==> config.mk <==
export PLATFORM = asap7
export DESIGN_NAME = hs4_rx_fifo
export DESIGN_NICKNAME = d
export VERILOG_FILES = /design/src/rtl/hs4_rx_fifo.sv
export SDC_FILE = /design/constraint.sdc
export NUM_CORES = 1
export LEC_CHECK = 0
export BUFFER_PORTS_ARGS = -buffer_cell BUFx2_ASAP7_75t_R
export CAP_MARGIN = 20
export CORE_MARGIN = 0.5
export CORE_UTILIZATION = 40
export CORNER = BC
export DETAILED_ROUTE_END_ITERATION = 8
export SYNTH_ARGS = -nofsm -noshare
export SYNTH_HDL_FRONTEND = slang
export SYNTH_SLANG_ARGS = --single-unit
export TNS_END_PERCENT = 50
==> constraint.sdc <==
# times in ps, capacitances in fF
create_clock -name clkb -period 220 [get_ports clkb]
set_input_delay 66 -clock clkb [delete_from_list [all_inputs] [get_ports clkb]]
set_output_delay 66 -clock clkb [all_outputs]
set_load 5 [all_outputs]
==> src/rtl/hs4_rx_fifo.sv <==
// hs4_rx_fifo: receive end of a 4-phase req/ack link, buffering words into a FIFO.
// Latency: data_req sampled high at edge k -> push and data_ack at edge k+SYNC_STAGES.
// Backpressure: data_ack is withheld while the FIFO is full; downstream uses valid/ready.

// hs4_fifo: generic register-file FIFO with a registered occupancy count.
// Latency: one edge from push to out valid; read data is combinational from storage.
// Backpressure: push_rdy drops when full; pops while empty are ignored.
module hs4_fifo #(
  parameter int DW    = 4,
  parameter int DEPTH = 4
) (
  input  logic                     clk,
  input  logic                     rst,
  input  logic                     push_vld,
  output logic                     push_rdy,
  input  logic [DW-1:0]            push_dat,
  output logic                     pop_vld,
  input  logic                     pop_rdy,
  output logic [DW-1:0]            pop_dat,
  output logic [$clog2(DEPTH):0]   count
);
  localparam int PW = $clog2(DEPTH);
  localparam logic [PW:0] FULL_CNT = (PW+1)'(DEPTH);

  logic [DW-1:0] mem [DEPTH];
  logic [PW-1:0] wr_ptr;
  logic [PW-1:0] rd_ptr;
  logic          do_push;
  logic          do_pop;

  assign push_rdy = (count != FULL_CNT);
  assign pop_vld  = (count != '0);
  assign do_push  = push_vld && push_rdy;
  assign do_pop   = pop_vld && pop_rdy;
  assign pop_dat  = mem[rd_ptr];

  // Storage is not reset; its contents are only observable while count != 0.
  always_ff @(posedge clk) begin
    if (do_push) begin
      mem[wr_ptr] <= push_dat;
    end
  end

  always_ff @(posedge clk) begin
    if (rst) begin
      wr_ptr <= '0;
      rd_ptr <= '0;
      count  <= '0;
    end else begin
      if (do_push) begin
        wr_ptr <= wr_ptr + PW'(1);
      end
      if (do_pop) begin
        rd_ptr <= rd_ptr + PW'(1);
      end
      case ({do_push, do_pop})
        2'b10:   count <= count + (PW+1)'(1);
        2'b01:   count <= count - (PW+1)'(1);
        default: count <= count;
      endcase
    end
  end
endmodule

module hs4_rx_fifo #(
  parameter int DW          = 4,
  parameter int DEPTH       = 4,
  parameter int SYNC_STAGES = 2
) (
  input  logic                     clkb,
  input  logic                     rst,
  input  logic                     data_req,
  input  logic [DW-1:0]            data,
  output logic                     data_ack,
  output logic [DW-1:0]            out_data,
  output logic                     out_valid,
  input  logic                     out_ready,
  output logic [$clog2(DEPTH):0]   fifo_count,
  output logic [7:0]               xfer_cnt
);
  typedef enum logic {ST_IDLE, ST_ACK} state_t;

  state_t                 state_q;
  state_t                 state_d;
  logic [SYNC_STAGES-1:0] sync_q;
  logic                   req_s;
  logic                   cap_vld;
  logic                   cap_rdy;

  // data itself is never synchronized: it is only sampled once req_s is high.
  always_ff @(posedge clkb) begin
    if (rst) begin
      sync_q <= '0;
    end else begin
      sync_q <= {sync_q[SYNC_STAGES-2:0], data_req};
    end
  end

  assign req_s = sync_q[SYNC_STAGES-1];

  always_ff @(posedge clkb) begin
    if (rst) begin
      state_q <= ST_IDLE;
    end else begin
      state_q <= state_d;
    end
  end

  // One capture per handshake: only IDLE may push, and only when there is room.
  always_comb begin
    state_d = state_q;
    cap_vld = 1'b0;
    case (state_q)
      ST_IDLE: begin
        if (req_s && cap_rdy) begin
          cap_vld = 1'b1;
          state_d = ST_ACK;
        end
      end
      ST_ACK: begin
        if (!req_s) begin
          state_d = ST_IDLE;
        end
      end
      default: state_d = ST_IDLE;
    endcase
  end

  assign data_ack = (state_q == ST_ACK);

  always_ff @(posedge clkb) begin
    if (rst) begin
      xfer_cnt <= '0;
    end else if (cap_vld) begin
      xfer_cnt <= xfer_cnt + 8'd1;
    end
  end

  hs4_fifo #(
    .DW    (DW),
    .DEPTH (DEPTH)
  ) u_fifo (
    .clk      (clkb),
    .rst      (rst),
    .push_vld (cap_vld),
    .push_rdy (cap_rdy),
    .push_dat (data),
    .pop_vld  (out_valid),
    .pop_rdy  (out_ready),
    .pop_dat  (out_data),
    .count    (fifo_count)
  );
endmodule

==> metrics.txt <==
CP arrival=164 ps; register area=10.5 um^2; top-count cell post-synth=DFFHQNx1; post-synthesis cell count=197; via count=1673; total congestion overflow=0; core area=63.0 um^2; I/O Pins=25; filler cell count=343; Critical Path RT=154 ps; Slew headroom=81.8%; global-route wire length before repair=691 um; Final Worst Setup Slack=-10.5 ps; top post-synthesis cells by count=DFFHQNx1, AO21x1, INVx1; outcome=finished, violations left; Seq cells post-synth=36; Worst-Skew Late Latency=37 ps; netlist area before placement=26.2 um^2; initial core utilization=41.6%; CTS Buffer Depth=2; Total Routing Usage GR=6.94%; top_reg_cell synth=DFFHQNx1; cts bufs inserted=5; DRC=0; die width=9.10 um; Yosys top cell by area=DFFHQNx1; PD cells=17300 nW/um^2; fraction of layout cells with a size suffix above 1=35.1%; Worst Hold Launch=sync_q[0]; RR Startpoint=u_fifo.count[0]; crit path kind=register to output port; max_cap viols=0; WL final=426 um; FP Rows=29; pin count of the biggest net entering global routing=30; Power, Total=514 uW; largest fanout on the critical path=8; HPWL Detailed=310 um; Final Hold Vio Count=0; Clock Pin Slew Worst Setup and Hold Paths=23 ps; Post-Syn Nets=205; area grow syn2layout=13.2%; clk sinks=36; max frequency=4340 MHz; footprint of the multi-input gates=13.0 um^2; number of global-route vias before repair=1554; endpoint class of the critical path=output port; Hold Buf Count CTS=0; Avg Synthesized Cell Area=0.133 um^2; Die ar.=82.8 um^2; nets@finish=229; Final Cycle Share=105%; Total Neg Setup Slack=-40.7 ps; failing checks=setup timing; CTS Root Cell=BUFx2; synth top area cells=DFFHQNx1, AO21x1, AOI21x1; Port Buffer Count=24; Antenna Cells=0; Pins Over Slew Limit=0; Async SR Flop Fraction=0%; die height=9.10 um; Via density=5.98; sequential area share after synthesis=40.0%; Synth top area share=40.0%; yosys warns=1; IR drop worst, VDD=0.00334 V; CTS tree=built; Startpoint Class=register; Setup Skew=3.06 ps; Initial DRC Count=2; GP Congestion=0.513; post-route ant nets=0; final worst path period need=230 ps; Yosys cell types=36; RSZ-0062 raised after global routing=true; Worst-Margin Slew=58.4 ps; leakage=18.1 nW; post-DR wirelength/cell=1.52 um; HP Class=register to register; Setup violations, final=4; drt first pass iters=2; CTS HTree Levels=2
placed cells by master (no fill, tap or decap), drive strengths merged, types with 2 or more instances in the layout:
cell type and instances:
BUF 38, DFFHQN 36, AO21 29, INV 28
AND3 13, AOI21 12, NOR2 11, AND2 11
OR3 6, NAND2 5, OA211 4, XNOR2 4
AO31 4, AND4 4, AND5 3, OA21 3
OR4 2, OR5 2
metal layers:
metal / part of all wire [%] / wire (um) / vias up / track usage [%]
M7: 0 / 0 / - / 0
M5: 2.6 / 11 / 0 / 2.14
M3: 47 / 202 / 69 / 13.1
M1: - / - / 714 / -
M4: 5.6 / 24 / 16 / 2.37
M6: 0 / 0 / 0 / 0
M2: 44 / 188 / 874 / 16.2
sequential cells by signal (all words and copies together) (netlist names), named ones only:
register       flops
u_fifo.mem        16
xfer_cnt           8
u_fifo.count       3
sync_q             2
u_fifo.rd_ptr      2
u_fifo.wr_ptr      2
data_ack           1
metrics by stage:
stage	instances	hold slack, ps	utilization (%)	setup slack [ps]	cell area (um^2)
after floorplan	197	32.6	-	22.7	26.2
after global placement	270	33.3	45.5	27.3	28.6
after detailed placement	270	34.0	45.5	26.3	28.6
after CTS	280	34.7	47.1	-11.7	29.7
after global routing	280	35.0	47.1	-17.5	29.7
final	280	34.1	47.1	-10.5	29.7
path summary, 6_finish.rpt:
path                      endpoint  slack, ps  cells past startpoint
setup / recovery       out_data[3]        -10                      5
hold / removal           sync_q[1]         34                      1
setup reg to reg  u_fifo.wr_ptr[1]         28                      5
hold reg to reg          sync_q[1]         34                      1
kinds of logic after synthesis:
| family | share of synthesized area (%) |
|---|---|
| AO/OA/AOI/OAI | 25.0 |
| buffers and inverters | 10.8 |
| flip-flops | 40.0 |
| AND/OR/NAND/NOR | 21.7 |
| XOR/XNOR | 2.45 |
worst max-delay path, cell delays in order (launching register included):
cell and delay [ps]:
DFFHQNx1 44, BUFx6f 19, NAND2x1 6, OA211x2 25, AO21x1 16, BUFx3 16
layout make-up:
| cell class | instances | share of cell area [%] |
|---|---|---|
| clock buffers | 8 | 2.11 |
| inverters | 28 | 4.72 |
| flip-flops and latches | 36 | 35.4 |
| multi-input cells | 120 | 43.9 |
| well taps | 58 | 5.70 |
| repair buffers | 30 | 8.20 |
power by group:
| part | switching (mW) | leakage [nW] | internal (mW) |
|---|---|---|---|
| Sequential | 0.0145 | 5.92 | 0.271 |
| Combinational | 0.0474 | 11.8 | 0.0472 |
| Clock | 0.0799 | 0.391 | 0.0531 |
| Total | 0.142 | 18.1 | 0.372 |
timing repair:
item | 4_1_cts | 5_1_grt
setup buffers | 1 | 0
resized for setup | 8 | 0
cloned | 1 | 0
endpoints found under the setup margin | 5 | 5
Power figures use the tool's default switching activity.
